`src/rtl/pipeline_pkg.sv`:
```
// Shared pipeline types: word width, dmem word-index field, store-buffer entry.
package pipeline_pkg;

    localparam int unsigned WORD_W  = 32;
    localparam int unsigned WIDX_HI = 22;
    localparam int unsigned WIDX_LO = 2;
    localparam int unsigned WIDX_W  = WIDX_HI - WIDX_LO + 1;

    // One buffered store: full byte address plus the word to write
    typedef struct packed {
        logic [WORD_W-1:0] addr;
        logic [WORD_W-1:0] data;
    } sb_entry_t;

    // Word index as decoded by dmem (aliases above bit 22 collapse)
    function automatic logic [WIDX_W-1:0] word_idx(input logic [WORD_W-1:0] a);
        return a[WIDX_HI:WIDX_LO];
    endfunction

endpackage

```
`src/rtl/sb_fwd_match.sv`:
```
// Store-to-load forwarding lookup: compares a load word index against every live
// entry and returns the youngest matching store.
module sb_fwd_match
    import pipeline_pkg::*;
#(
    parameter int unsigned DEPTH = 4,
    parameter int unsigned AW    = 21
) (
    input  logic [DEPTH-1:0]                 valid,
    input  sb_entry_t [DEPTH-1:0]            entries,
    input  logic [$clog2(DEPTH)-1:0]         rd_ptr,
    input  logic [$clog2(DEPTH)-1:0]         wr_ptr,
    input  logic [AW-1:0]                    ld_idx,
    output logic                             hit,
    output logic [WORD_W-1:0]                hit_data
);

    localparam int unsigned PW = $clog2(DEPTH);

    logic [PW-1:0] idx;
    logic          past_tail;

    // Walk oldest to youngest from the head; later matches override earlier ones,
    // so the surviving match is the youngest. Slots beyond the tail are ignored.
    always_comb begin
        hit       = 1'b0;
        hit_data  = '0;
        idx       = rd_ptr;
        past_tail = 1'b0;
        for (int unsigned k = 0; k < DEPTH; k++) begin
            idx = rd_ptr + PW'(k);
            if ((k != 0) && (idx == wr_ptr)) begin
                past_tail = 1'b1;
            end
            if (!past_tail && valid[idx] &&
                (entries[idx].addr[WIDX_LO +: AW] == ld_idx)) begin
                hit      = 1'b1;
                hit_data = entries[idx].data;
            end
        end
    end

endmodule

```
`src/rtl/store_buffer.sv`:
```
// Word-granular store buffer between MEM stage and single-port dmem: queues
// stores, drains one per free cycle, forwards buffered data to loads.
module store_buffer
    import pipeline_pkg::*;
#(
    parameter int unsigned DEPTH = 4,
    parameter int unsigned AW    = 21
) (
    input  logic                         clk,
    input  logic                         reset,
    input  logic                         st_valid,
    input  logic [31:0]                  st_addr,
    input  logic [31:0]                  st_data,
    input  logic                         ld_valid,
    input  logic [31:0]                  ld_addr,
    output logic [31:0]                  ld_data,
    input  logic                         fence,
    output logic                         stall,
    output logic                         dm_we,
    output logic [31:0]                  dm_a,
    output logic [31:0]                  dm_wd,
    input  logic [31:0]                  dm_rd,
    output logic                         empty,
    output logic [$clog2(DEPTH+1)-1:0]   count
);

    localparam int unsigned PW = $clog2(DEPTH);
    localparam int unsigned CW = $clog2(DEPTH+1);

    logic [PW-1:0]         wr_ptr;
    logic [PW-1:0]         rd_ptr;
    logic [CW-1:0]         cnt;
    logic [DEPTH-1:0]      vld;
    sb_entry_t [DEPTH-1:0] entries;

    logic                  full;
    logic                  is_empty;
    logic                  push;
    logic                  pop;
    sb_entry_t             head;
    logic                  fwd_hit;
    logic [WORD_W-1:0]     fwd_data;

    // Occupancy flags and handshake: loads own the port, so drain only without a load
    always_comb begin
        full     = (cnt == CW'(DEPTH));
        is_empty = (cnt == '0);
        stall    = (st_valid & full) | (fence & ~is_empty);
        push     = st_valid & ~stall;
        pop      = ~is_empty & ~ld_valid;
        head     = entries[rd_ptr];
    end

    assign empty = is_empty;
    assign count = cnt;

    // Pointers, occupancy count and per-slot valid bits
    always_ff @(posedge clk or posedge reset) begin
        if (reset) begin
            wr_ptr <= '0;
            rd_ptr <= '0;
            cnt    <= '0;
            vld    <= '0;
        end else begin
            if (push) begin
                wr_ptr      <= wr_ptr + PW'(1);
                vld[wr_ptr] <= 1'b1;
            end
            if (pop) begin
                rd_ptr      <= rd_ptr + PW'(1);
                vld[rd_ptr] <= 1'b0;
            end
            case ({push, pop})
                2'b10:   cnt <= cnt + CW'(1);
                2'b01:   cnt <= cnt - CW'(1);
                default: cnt <= cnt;
            endcase
        end
    end

    // Entry payload storage; contents are meaningless unless the slot is valid
    always_ff @(posedge clk) begin
        if (push) begin
            entries[wr_ptr] <= '{addr: st_addr, data: st_data};
        end
    end

    // Youngest-match forwarding over live entries (head still visible while draining)
    sb_fwd_match #(
        .DEPTH (DEPTH),
        .AW    (AW)
    ) u_fwd (
        .valid    (vld),
        .entries  (entries),
        .rd_ptr   (rd_ptr),
        .wr_ptr   (wr_ptr),
        .ld_idx   (ld_addr[WIDX_LO +: AW]),
        .hit      (fwd_hit),
        .hit_data (fwd_data)
    );

    assign ld_data = fwd_hit ? fwd_data : dm_rd;

    // dmem port arbitration: load address, else drain head, else idle zeros
    always_comb begin
        dm_we = 1'b0;
        dm_a  = '0;
        dm_wd = '0;
        if (ld_valid) begin
            dm_a = ld_addr;
        end else if (!is_empty) begin
            dm_we = 1'b1;
            dm_a  = head.addr;
            dm_wd = head.data;
        end
    end

    // Stall blocks any store that would overflow the buffer
    a_no_push_full: assert property (@(posedge clk) disable iff (reset) !(push && full));
    a_cnt_bound:    assert property (@(posedge clk) disable iff (reset) cnt <= CW'(DEPTH));

endmodule

```
`config.mk`:
```
export PLATFORM = asap7
export DESIGN_NAME = store_buffer
export DESIGN_NICKNAME = d
export VERILOG_FILES = /design/src/rtl/pipeline_pkg.sv /design/src/rtl/sb_fwd_match.sv /design/src/rtl/store_buffer.sv
export SDC_FILE = /design/constraint.sdc
export NUM_CORES = 1
export LEC_CHECK = 0
export ABC_CLOCK_PERIOD_IN_PS = 820
export BUFFER_PORTS_ARGS = -buffer_cell BUFx2_ASAP7_75t_R
export CORE_ASPECT_RATIO = 0.7
export CORE_MARGIN = 1
export CORE_UTILIZATION = 50
export CORNER = TC
export CTS_CLUSTER_SIZE = 24
export DETAILED_ROUTE_END_ITERATION = 16
export PLACE_DENSITY = 0.82
export SLEW_MARGIN = 5
export SYNTH_ARGS = -nofsm -noshare
export SYNTH_HDL_FRONTEND = slang
export SYNTH_SLANG_ARGS = --single-unit
export TNS_END_PERCENT = 1
```
`constraint.sdc`:
```
# times in ps, capacitances in fF
create_clock -name clk -period 820 [get_ports clk]
set_input_delay 246 -clock clk [delete_from_list [all_inputs] [get_ports clk]]
set_output_delay 246 -clock clk [all_outputs]
set_load 2 [all_outputs]
```
==> results of run 1 <==
## registers in the layout, summed over array words and instances (netlist names)
register / flops
entries: 256
wr_ptr: 2
count: 3
rd_ptr: 2
vld: 4
## synthesized netlist by cell type, types with 2 or more instances
cell type,count
BUFx6f,9
NOR2x1,167
AND5x2,2
OA21x2,136
AOI211x1,11
NAND2x1,178
OAI22x1,10
BUFx3,12
AOI22x1,6
OA211x2,219
AOI221x1,2
DFFHQNx1,256
AND4x1,11
AND5x1,7
OR4x1,5
AO21x1,464
AO21x2,30
OR2x2,9
OAI21x1,23
DFFASRHQNx1,11
AO211x2,8
INVx2,2
INVx1,164
OA22x2,4
XNOR2x2,50
AO221x1,37
OR3x1,19
AND2x2,265
AO32x1,9
BUFx2,204
AOI21x1,78
NAND3x1,3
NOR3x1,7
AO22x1,22
AND3x1,17
XOR2x2,4
## critical path: stages
cell,delay (ps)
BUFx2,20
BUFx6f,20
AND2x2,20
AO32x1,33
AOI221x1,17
AND4x1,39
AND5x2,45
AO211x2,32
NOR2x2,18
BUFx6f,26
AO21x1,27
AO21x2,25
BUFx2,22
## through the flow
step / setup TNS, ps / setup slack, ps
2_1_floorplan: 0 / 2.28
4_1_cts: -585 / -19.9
5_1_grt: -1185 / -41.0
6_report: -649 / -26.9
3_5_place_dp: -651 / -22.1
3_3_place_gp: -522 / -17.9
## per-layer routing
layer | vias up | wire [um]
M5 | 6 | 328
M1 | 8817 | -
M3 | 1905 | 3260
M6 | 2 | 1
M4 | 248 | 1070
M7 | - | 3
M2 | 12400 | 2580
## logic make-up (layout without fill, tap and decap cells)
logic type                Yosys count  in the layout  synth area share (%)
xor gates and xnor gates           54             54                  3.03
DFF                               267            267                  27.6
AOI/OAI and AO/OA                1061           1061                  39.0
buffers and inverters             392            526                  8.62
and+or+nand+nor                   691            691                  21.7
other                               1             11                0.0153
## worst paths after layout
check                             start            to  slack (ps)  cells after the start
min in group asynchronous         reset      count[2]         178                      2
hold reg to reg            entries[123]  entries[123]          66                      2
hold / removal             entries[123]  entries[123]          66                      2
max in group asynchronous         reset        vld[2]         615                      2
setup / recovery             ld_addr[9]   ld_data[24]         -27                     13
setup reg to reg               count[0]   entries[94]         377                      9
## layout by cell type, fill, tap and decap left out, types with 5 or more instances in the layout
master       instances
OAI21x1             23
INVx3                5
AO22x1              22
BUFx16f             15
DFFHQNx1           256
OA21x2             136
AO211x2              8
AND2x2             262
AOI211x1            11
AND3x1              17
AND5x1               5
AO221x1             37
XNOR2x2             50
BUFx2              218
BUFx12f              5
AND4x1              11
AOI21x1             78
BUFx8                5
BUFx3               58
AO21x2              33
AO32x1               9
OR2x2                9
OAI22x1             10
NOR2x1             167
TIEHIx1             11
NAND2x1            177
AOI22x1              6
BUFx6f              38
OR3x1               19
INVx1              160
NOR3x1               7
DFFASRHQNx1         11
OR4x1                5
OA211x2            219
AO21x1             461
## power groups by stage
stage          combinational (W)  clock [W]  sequential, W
6_report                 0.00219   0.000294       0.000917
5_1_grt                  0.00227   0.000307       0.000929
4_1_cts                  0.00214   0.000296       0.000916
3_5_place_dp             0.00211          0       0.000931
3_3_place_gp             0.00208          0       0.000927
2_1_floorplan            0.00188          0       0.000907
## final cells by class
| cell class | instances | area (sq um) |
|---|---|---|
| Clock inverter | 8 | 0.948 |
| Multi-Input combinational cell | 1806 | 183 |
| Fill cell | 2821 | 249 |
| Tap cell | 183 | 5.34 |
| Timing Repair Buffer | 329 | 30.9 |
| Inverter | 166 | 7.51 |
| Clock buffer | 22 | 5.66 |
| Sequential cell | 267 | 78.8 |
| Timing Repair inverter | 1 | 0.0875 |
| Tie cell | 11 | 0.481 |
## what timing repair did
| item | 4_1_cts | 5_1_grt |
|---|---|---|
| gates resized for setup | 17 | 47 |
| hold buffers | 0 | 0 |
| endpoints found under the setup margin | 32 | 38 |
| cloned | 2 | 1 |
| setup buffers | 3 | 2 |
| pin swaps | 2 | 21 |
==> flow_metrics.py, run 1 <==
metrics = {
    "outcome": {
        "status": "finished, violations left",
        "violations": "setup timing",
    },
    "logic_synthesis": {
        "syn-cell-area_sq_um": 286,
        "synth_cells": 2466,
        "yosys-top-cells-area": "DFFHQNx1 26%, AO21x1 14%, OA211x2 8.9%",
        "synth-main-ff-cell": "DFFHQNx1",
        "synth_top_area_cell": "DFFHQNx1",
        "synth.top_cell.area_share_pct": 26.1,
        "synth_warnings": 1,
        "ys_seq_elements": 267,
        "syn_area_per_cell_sq_um": 0.116,
        "ys_seq_area_share_pct": 27.6,
        "ys_async_sr_fraction_pct": 4.12,
        "synth_cell_type_count": 41,
    },
    "power": {
        "leakage_nw": 272,
        "p_switching_w": 0.00139,
        "p_comb_share_pct": 64.4,
        "switching_share_pct": 41.0,
        "power_density_mw_per_mm2": 10900,
        "pwr-share-clk_pct": 8.6,
        "irDropWorstVdd_uv": 4960,
        "p_seq_share_pct": 27.0,
        "finalPower_w": 0.00340,
        "p_int_w": 0.00201,
    },
    "die": {
        "core-area_sq_um": 562,
        "start_util_pct": 50.9,
        "rows": 73,
        "die_w_um": 30.6,
        "die_area_sq_um": 673,
        "die_h_um": 22.0,
        "num_io_pins": 235,
    },
    "drt": {
        "vias_per_cell": 8.38,
        "routed_wl_mm": 7.24,
        "drt-initial-drc-count": 733,
        "drcViolationCount": 0,
        "num_vias": 23400,
        "postRouteAntennaNets": 0,
        "avgRoutedWirePerCell_um": 2.59,
        "firstDrtPassIters": 4,
    },
    "global_routing": {
        "grt_pass1_vias": 20700,
        "grt_max_degree": 172,
        "grt-ovfl-total": 0,
        "grt_util_m4_pct": 3.91,
        "grt_first_pass_wirelength_mm": 10.8,
        "grt_usage_pct": 12.3,
        "m3_usage_pct": 23.5,
        "m2_usage_pct": 29.7,
        "busiest_layer": "M2",
    },
    "placed_design": {
        "placed_cells": 2751,
        "place_area_sq_um": 301,
        "dpl.hpwl_mm": 5.04,
        "portBuffers": 234,
        "routabilityCongestion": 0.664,
    },
    "critical_path": {
        "cp-end-kind": "primary output",
        "cp.arrival_ps": 601,
        "required_ps": 574,
        "worstPathMaxFanout": 14,
        "critical_path_class": "input port to primary output",
        "cp-start-kind": "input port",
    },
    "sta": {
        "setup_violations": 32,
        "finalClockSkew_ps": 8.72,
        "rsz0062_at_grt": "yes",
        "setup_slack_ps": -26.9,
        "whs_ps": 65.9,
        "slew_headroom_pct": 18.1,
        "max_freq_mhz": 1180,
        "period_needed_ps": 847,
        "fin_crit_sh_pct": 103,
        "hold_violations": 0,
        "drv_slew": 0,
        "worst_slew_pin_slew_ps": 262,
    },
    "clock_tree": {
        "clock_latency_ps": 87,
        "cts_sinks": 267,
        "root_buffer": "BUFx8",
        "clk_path_buf_depth": 3,
        "cts_tree": "done",
        "clk_pin_slew_ps": 15,
        "h-tree-depth": 1,
        "cts_buffers": 17,
    },
    "flow_run": {
        "cap_viol_max_count": 0,
    },
    "final_layout": {
        "nNetsFinal": 2732,
        "diodes": 0,
        "drive_above_1_share_pct": 42.2,
        "finish.utilization_pct": 55.6,
        "final_cells": 2793,
        "final_area_sq_um": 313,
        "area_delta_synth_final_pct": 9.39,
    },
    "min_path": {
        "hold_path.class": "flop to flop",
    },
}
Note: power is estimated with default switching activity, not from simulation.
==> run 2: changes to the inputs <==
Settings changed: CELL_PAD_IN_SITES_DETAIL_PLACEMENT from default to 0, CELL_PAD_IN_SITES_GLOBAL_PLACEMENT from default to 1, CORE_UTILIZATION 50 to 42, PLACE_DENSITY 0.82 to 0.87.
==> run 2 against run 1 <==
The flow still finishes with violations (setup timing). Critical path depth down 3. Sequential share of layout area shrank 0.23 points. Non-clock buffer count up 25. Largest power group unchanged. Register-to-register slack worse by 13 ps. Via count up 1.5%. Clock-buffer cell count rose by 3. Combinational power rose by 2%. Cell count up 1.5%. Utilization shrank 8.7 points. Worst setup slack worse by 9.0 ps. Final area rose by 0.92%. Die area grew 17%.
==> flow_metrics.py, run 2 (same netlist as run 1, synthesis figures left out) <==
metrics = {
    "outcome": {
        "status": "finished, violations left",
        "violations": "setup timing",
    },
    "critical_path": {
        "cpMaxStageDelayCell": "OA211x2",
        "worstPathMaxFanout": 85,
        "cp-end-kind": "primary output",
        "cp.arrival_ps": 610,
        "critical_path_class": "flop to primary output",
        "crit_path_max_incr_delay_ps": 88,
        "required_ps": 574,
        "cp-start-kind": "flop",
        "crit_path_cell_trace": "BUFx6f -> BUFx3 -> BUFx6f -> BUFx24 -> OA211x2 -> AO21x1 -> AO221x1 -> OA21x2 -> AO21x2 -> BUFx2",
        "crit_top_cell": "BUFx6f",
    },
    "drt": {
        "drt-initial-drc-count": 654,
        "drcViolationCount": 0,
        "num_vias": 23800,
        "routed_wl_mm": 7.84,
        "wl_m2_mm": 2.95,
        "avgRoutedWirePerCell_um": 2.76,
        "vias_per_cell": 8.38,
        "postRouteAntennaNets": 0,
        "dr_wl_m3_mm": 3.54,
        "firstDrtPassIters": 4,
        "wl_m4_mm": 1.04,
    },
    "sta": {
        "rsz0062_at_grt": "yes",
        "slew_headroom_pct": 5.65,
        "max_freq_mhz": 1170,
        "setup_violations": 32,
        "fin_crit_sh_pct": 104,
        "finalClockSkew_ps": 9.29,
        "drv_slew": 0,
        "tns_ps": -972,
        "period_needed_ps": 856,
        "hold_violations": 0,
        "worst_slew_pin_slew_ps": 302,
        "setup_slack_ps": -35.9,
    },
    "final_layout": {
        "multi_input_area_sq_um": 183,
        "fillers": 3391,
        "seqCellArea_sq_um": 78.8,
        "regMostFlops": "entries",
        "final_common_cell": "AO21x1",
        "layout_common_cells": "460 x AO21x1, 261 x AND2x2, 256 x DFFHQNx1, 236 x BUFx2, 219 x OA211x2",
        "drive_above_1_share_pct": 42.7,
        "diodes": 0,
        "area_delta_synth_final_pct": 10.4,
        "largest_register_ff_count": 256,
        "nNetsFinal": 2757,
    },
    "clock_tree": {
        "clock_latency_ps": 87,
        "hold_buffers": 0,
        "clk_path_buf_depth": 3,
        "cts_tree": "done",
        "h-tree-depth": 1,
        "cts_sinks": 267,
        "root_buffer": "BUFx8",
        "clk_pin_slew_ps": 19,
        "cts_buffers": 17,
    },
    "placed_design": {
        "routabilityCongestion": 0.646,
        "dpl.hpwl_mm": 5.38,
        "portBuffers": 234,
    },
    "die": {
        "rows": 80,
        "die_w_um": 33.2,
        "core-area_sq_um": 672,
        "die_h_um": 23.8,
        "start_util_pct": 42.5,
        "num_io_pins": 235,
        "die_area_sq_um": 791,
    },
    "global_routing": {
        "grt_first_pass_wirelength_mm": 11.5,
        "grt_usage_pct": 11.3,
        "grt_pass1_vias": 20800,
        "grt-ovfl-total": 0,
        "grt_max_degree": 153,
    },
    "power": {
        "finalPower_w": 0.00347,
        "irDropWorstVdd_uv": 3330,
        "leakage_nw": 274,
        "power_density_mw_per_mm2": 11000,
    },
    "flow_run": {
        "cap_viol_max_count": 0,
    },
    "min_path": {
        "hold_path.class": "flop to flop",
    },
}
## run 2: cell types whose count changed in the layout (fill, tap and decap cells not counted), moves of 2 or more
cell    change
BUFx2      +18
BUFx3      +11
BUFx6f      -6
BUFx4       +4
INVx3       -4
INVx6       +2
## run 2: worst max-delay path: cells and delay by family, from the launching register on
family,cells,cell delay [ps]
AO/OA/AOI/OAI,5,189
flip-flops,1,73
buffers and inverters,5,177
## run 2: where the power goes
group / internal [W] / total, W / switching, W
Sequential: 0.000741 / 0.000917 / 0.000176
Combinational: 0.00114 / 0.00224 / 0.00109
Clock: 0.000164 / 0.000311 / 0.000148
Total: 0.00205 / 0.00347 / 0.00142
## run 2: worst paths after layout
kind	from	endpoint	slack, ps	depth (start not counted)
min in group asynchronous	reset	count[2]	181	2
max in group asynchronous	reset	vld[3]	611	2
hold / removal	entries[122]	entries[122]	65	2
setup / recovery	rd_ptr[1]	ld_data[3]	-36	10
hold reg to reg	entries[122]	entries[122]	65	2
setup reg to reg	count[0]	entries[32]	364	9
## run 2: per-stage QoR
stage,instance area [sq um],instances,worst slack (ps),hold WS (ps),util (%)
floorplan,286,2476,2.28,63.6,-
global placement,303,2781,-22.1,65.0,45.1
detailed placement,303,2781,-25.9,65.0,45.1
CTS,312,2823,-30.1,65.5,46.4
global route,316,2835,-43.7,67.0,47.0
finish,316,2835,-35.9,65.4,47.0
## run 2: repair_timing
| action | 4_1_cts | 5_1_grt |
|---|---|---|
| pin swaps | 1 | 13 |
| setup buffers | 9 | 4 |
| gates resized for setup | 22 | 20 |
| setup endpoints to repair | 32 | 32 |
| gates cloned | 4 | 5 |
## run 2: layer usage
layer	vias up	global-route usage (%)	part of all wire [%]
M5	0	2.43	3.9
M3	1703	21.6	45
M6	0	0	0
M1	8866	-	-
M4	248	3.60	13
M7	-	0	0
M2	13000	27.4	38
## run 2: final cells by class
cell class,count,area share (%)
multi-input cells,1806,58.0
flip-flops and latches,267,25.0
repair buffers,354,10.4
inverters,166,2.38
clock buffers,25,2.00
well taps,201,1.86
clock inverters,4,0.226
tie cells,11,0.152
repair inverters,1,0.0370
==> run 3: changes to the inputs <==
Settings changed: ABC_AREA from default to 1, CORE_UTILIZATION 42 to 43, PLACE_DENSITY 0.87 to 0.88.
==> run 3 against run 2 <==
The flow still finishes with violations (setup timing). Sequential power rose by 7.5%. Critical path type unchanged. Largest cell class unchanged. Power rose by 49%. Non-clock buffer count is 140 higher.
==> flow_metrics.py, run 3 <==
metrics = {
    "sta": {
        "whs_ps": 71.2,
        "worst_slew_pin_slew_ps": 307,
        "drv_slew": 0,
        "rsz0062_at_grt": "yes",
        "fin_crit_sh_pct": 101,
        "setup_slack_ps": -7.19,
        "setup_violations": 28,
        "hold_violations": 0,
        "slew_headroom_pct": 3.96,
        "period_needed_ps": 827,
        "finalClockSkew_ps": 7.11,
        "tns_ps": -81.2,
        "max_freq_mhz": 1210,
    },
    "power": {
        "leakage_nw": 352,
        "irDropWorstVdd_uv": 4510,
        "power_density_mw_per_mm2": 12300,
    },
    "placed_design": {
        "portBuffers": 234,
        "routabilityCongestion": 0.649,
        "place_area_sq_um": 380,
        "place_ws_ps": 6.41,
        "dpl.hpwl_mm": 7.11,
    },
    "min_path": {
        "hold_path.class": "flop to flop",
    },
    "drt": {
        "avgRoutedWirePerCell_um": 2.68,
        "firstDrtPassIters": 4,
        "postRouteAntennaNets": 0,
        "vias_per_cell": 7.80,
        "num_vias": 30200,
        "drcViolationCount": 0,
        "drt-initial-drc-count": 551,
        "routed_wl_mm": 10.4,
    },
    "die": {
        "die_w_um": 36.8,
        "die_area_sq_um": 970,
        "start_util_pct": 43.7,
        "rows": 89,
        "num_io_pins": 235,
        "core-area_sq_um": 834,
        "die_h_um": 26.4,
    },
    "clock_tree": {
        "cts_tree": "done",
        "clk_path_buf_depth": 3,
        "clk_pin_slew_ps": 17,
        "hold_buffers": 0,
        "root_buffer": "BUFx8",
        "cts_sinks": 267,
        "clock_latency_ps": 88,
        "h-tree-depth": 1,
        "cts_buffers": 17,
    },
    "final_layout": {
        "final_common_cell": "NOR2x1",
        "regMostFlops": "entries",
        "multi_input_area_sq_um": 263,
        "final_area_sq_um": 419,
        "diodes": 0,
        "seqCellArea_sq_um": 78.8,
        "nNetsFinal": 3776,
        "largest_register_ff_count": 256,
        "fillers": 4375,
        "layout_common_cells": "678 x NOR2x1, 518 x AO21x1, 409 x NAND2x1, 262 x OAI21x1, 256 x DFFHQNx1",
        "drive_above_1_share_pct": 26.1,
        "area_delta_synth_final_pct": 15.0,
    },
    "outcome": {
        "status": "finished, violations left",
        "violations": "setup timing",
    },
    "logic_synthesis": {
        "synth_cell_type_count": 34,
        "synth.top_cell.area_share_pct": 20.5,
        "ys_seq_area_share_pct": 21.6,
        "ys_seq_elements": 267,
        "yosys-top-cells-area": "DFFHQNx1 20%, NOR2x1 18%, AO21x1 12%",
        "synth_most_common_cell": "NOR2x1",
        "ys_async_sr_fraction_pct": 4.12,
        "syn_area_per_cell_sq_um": 0.108,
        "synth_cells": 3368,
        "synth_top_area_cell": "DFFHQNx1",
        "synth_warnings": 1,
        "ys_top_cells_by_count": "732 x NOR2x1, 519 x AO21x1, 426 x NAND2x1",
        "synth-main-ff-cell": "DFFHQNx1",
        "syn-cell-area_sq_um": 365,
    },
    "global_routing": {
        "m2_usage_pct": 31.4,
        "grt_first_pass_wirelength_mm": 14.7,
        "grt_pass1_vias": 25300,
        "busiest_layer": "M2",
        "grt_util_m4_pct": 4.60,
        "grt_max_degree": 123,
        "grt_usage_pct": 12.0,
        "m3_usage_pct": 20.7,
        "grt-ovfl-total": 0,
    },
    "critical_path": {
        "required_ps": 574,
        "cp.arrival_ps": 581,
        "critical_path_class": "flop to primary output",
        "worstPathMaxFanout": 7,
        "cp-end-kind": "primary output",
        "cp-start-kind": "flop",
    },
    "flow_run": {
        "cap_viol_max_count": 0,
    },
}
## run 3: layout make-up
cell class / instances / share of cell area [%]
Clock inverter: 5 / 0.296
Sequential cell: 267 / 18.8
Inverter: 205 / 2.32
Tap cell: 223 / 1.55
Timing Repair Buffer: 494 / 12.5
Clock buffer: 24 / 1.59
Timing Repair inverter: 2 / 0.104
Multi-Input combinational cell: 2645 / 62.7
Tie cell: 11 / 0.115
## run 3: stage by stage
step           power (W)  instances  util, %
2_1_floorplan    0.00396       3378        -
6_report         0.00517       3876     50.3
4_1_cts          0.00492       3784     48.3
3_5_place_dp     0.00435       3688     45.6
5_1_grt          0.00535       3876     50.3
3_3_place_gp     0.00433       3688     45.6
## run 3: per-layer routing
metal / vias up / wire [um]
M2: 16300 / 4100
M4: 244 / 1580
M3: 2201 / 4400
M1: 11500 / -
M7: - / 0
M5: 4 / 310
M6: 0 / 7
## run 3: worst max-delay path, stage by stage (launching register included)
cell	delay (ps)
DFFASRHQNx1	74
BUFx3	30
XOR2x2	36
BUFx6f	21
BUFx6f	20
BUFx12f	19
BUFx6f	21
BUFx3	19
OAI21x1	11
AOI21x1	20
NOR2x1	18
NOR2x1	16
NAND2x1	12
NOR2x1	14
NAND2x1	12
OAI21x1	19
NOR2x2	20
BUFx6f	28
BUFx12f	20
AOI21x1	20
NAND2x2	10
BUFx3	20
## run 3: timing repair
| item | 4_1_cts | 5_1_grt |
|---|---|---|
| pin swaps | 31 | 127 |
| gates cloned | 13 | 15 |
| resized for setup | 138 | 140 |
| hold endpoints to repair | 0 | 0 |
| endpoints found under the setup margin | 32 | 32 |
| setup buffers | 55 | 81 |
## run 3: worst paths after layout
check                           slack (ps)  cells after the start           end          from
worst max-delay path                    -7                     21   ld_data[19]     rd_ptr[1]
worst min-delay path                    71                      2  entries[251]  entries[251]
worst max register to register         361                      8  entries[165]      count[1]
worst min register to register          71                      2  entries[251]  entries[251]
max in group asynchronous              612                      2        vld[1]         reset
min in group asynchronous              180                      2     rd_ptr[0]         reset
## run 3: cells by family after synthesis
family / count (synthesis) / share of synthesized area, %
and+or+nand+nor: 1505 / 37.9
AOI/OAI and AO/OA: 1126 / 31.7
buffers and inverters: 455 / 8.09
DFF: 267 / 21.6
xor gates and xnor gates: 14 / 0.616
other: 1 / 0.0120
## run 3: report_power, final
group	switching [W]	internal [W]	total [W]	leakage, nW
logic	0.00216	0.00170	0.00386	280
clock network	0.000154	0.000177	0.000331	11.2
registers	0.000229	0.000757	0.000986	60.7
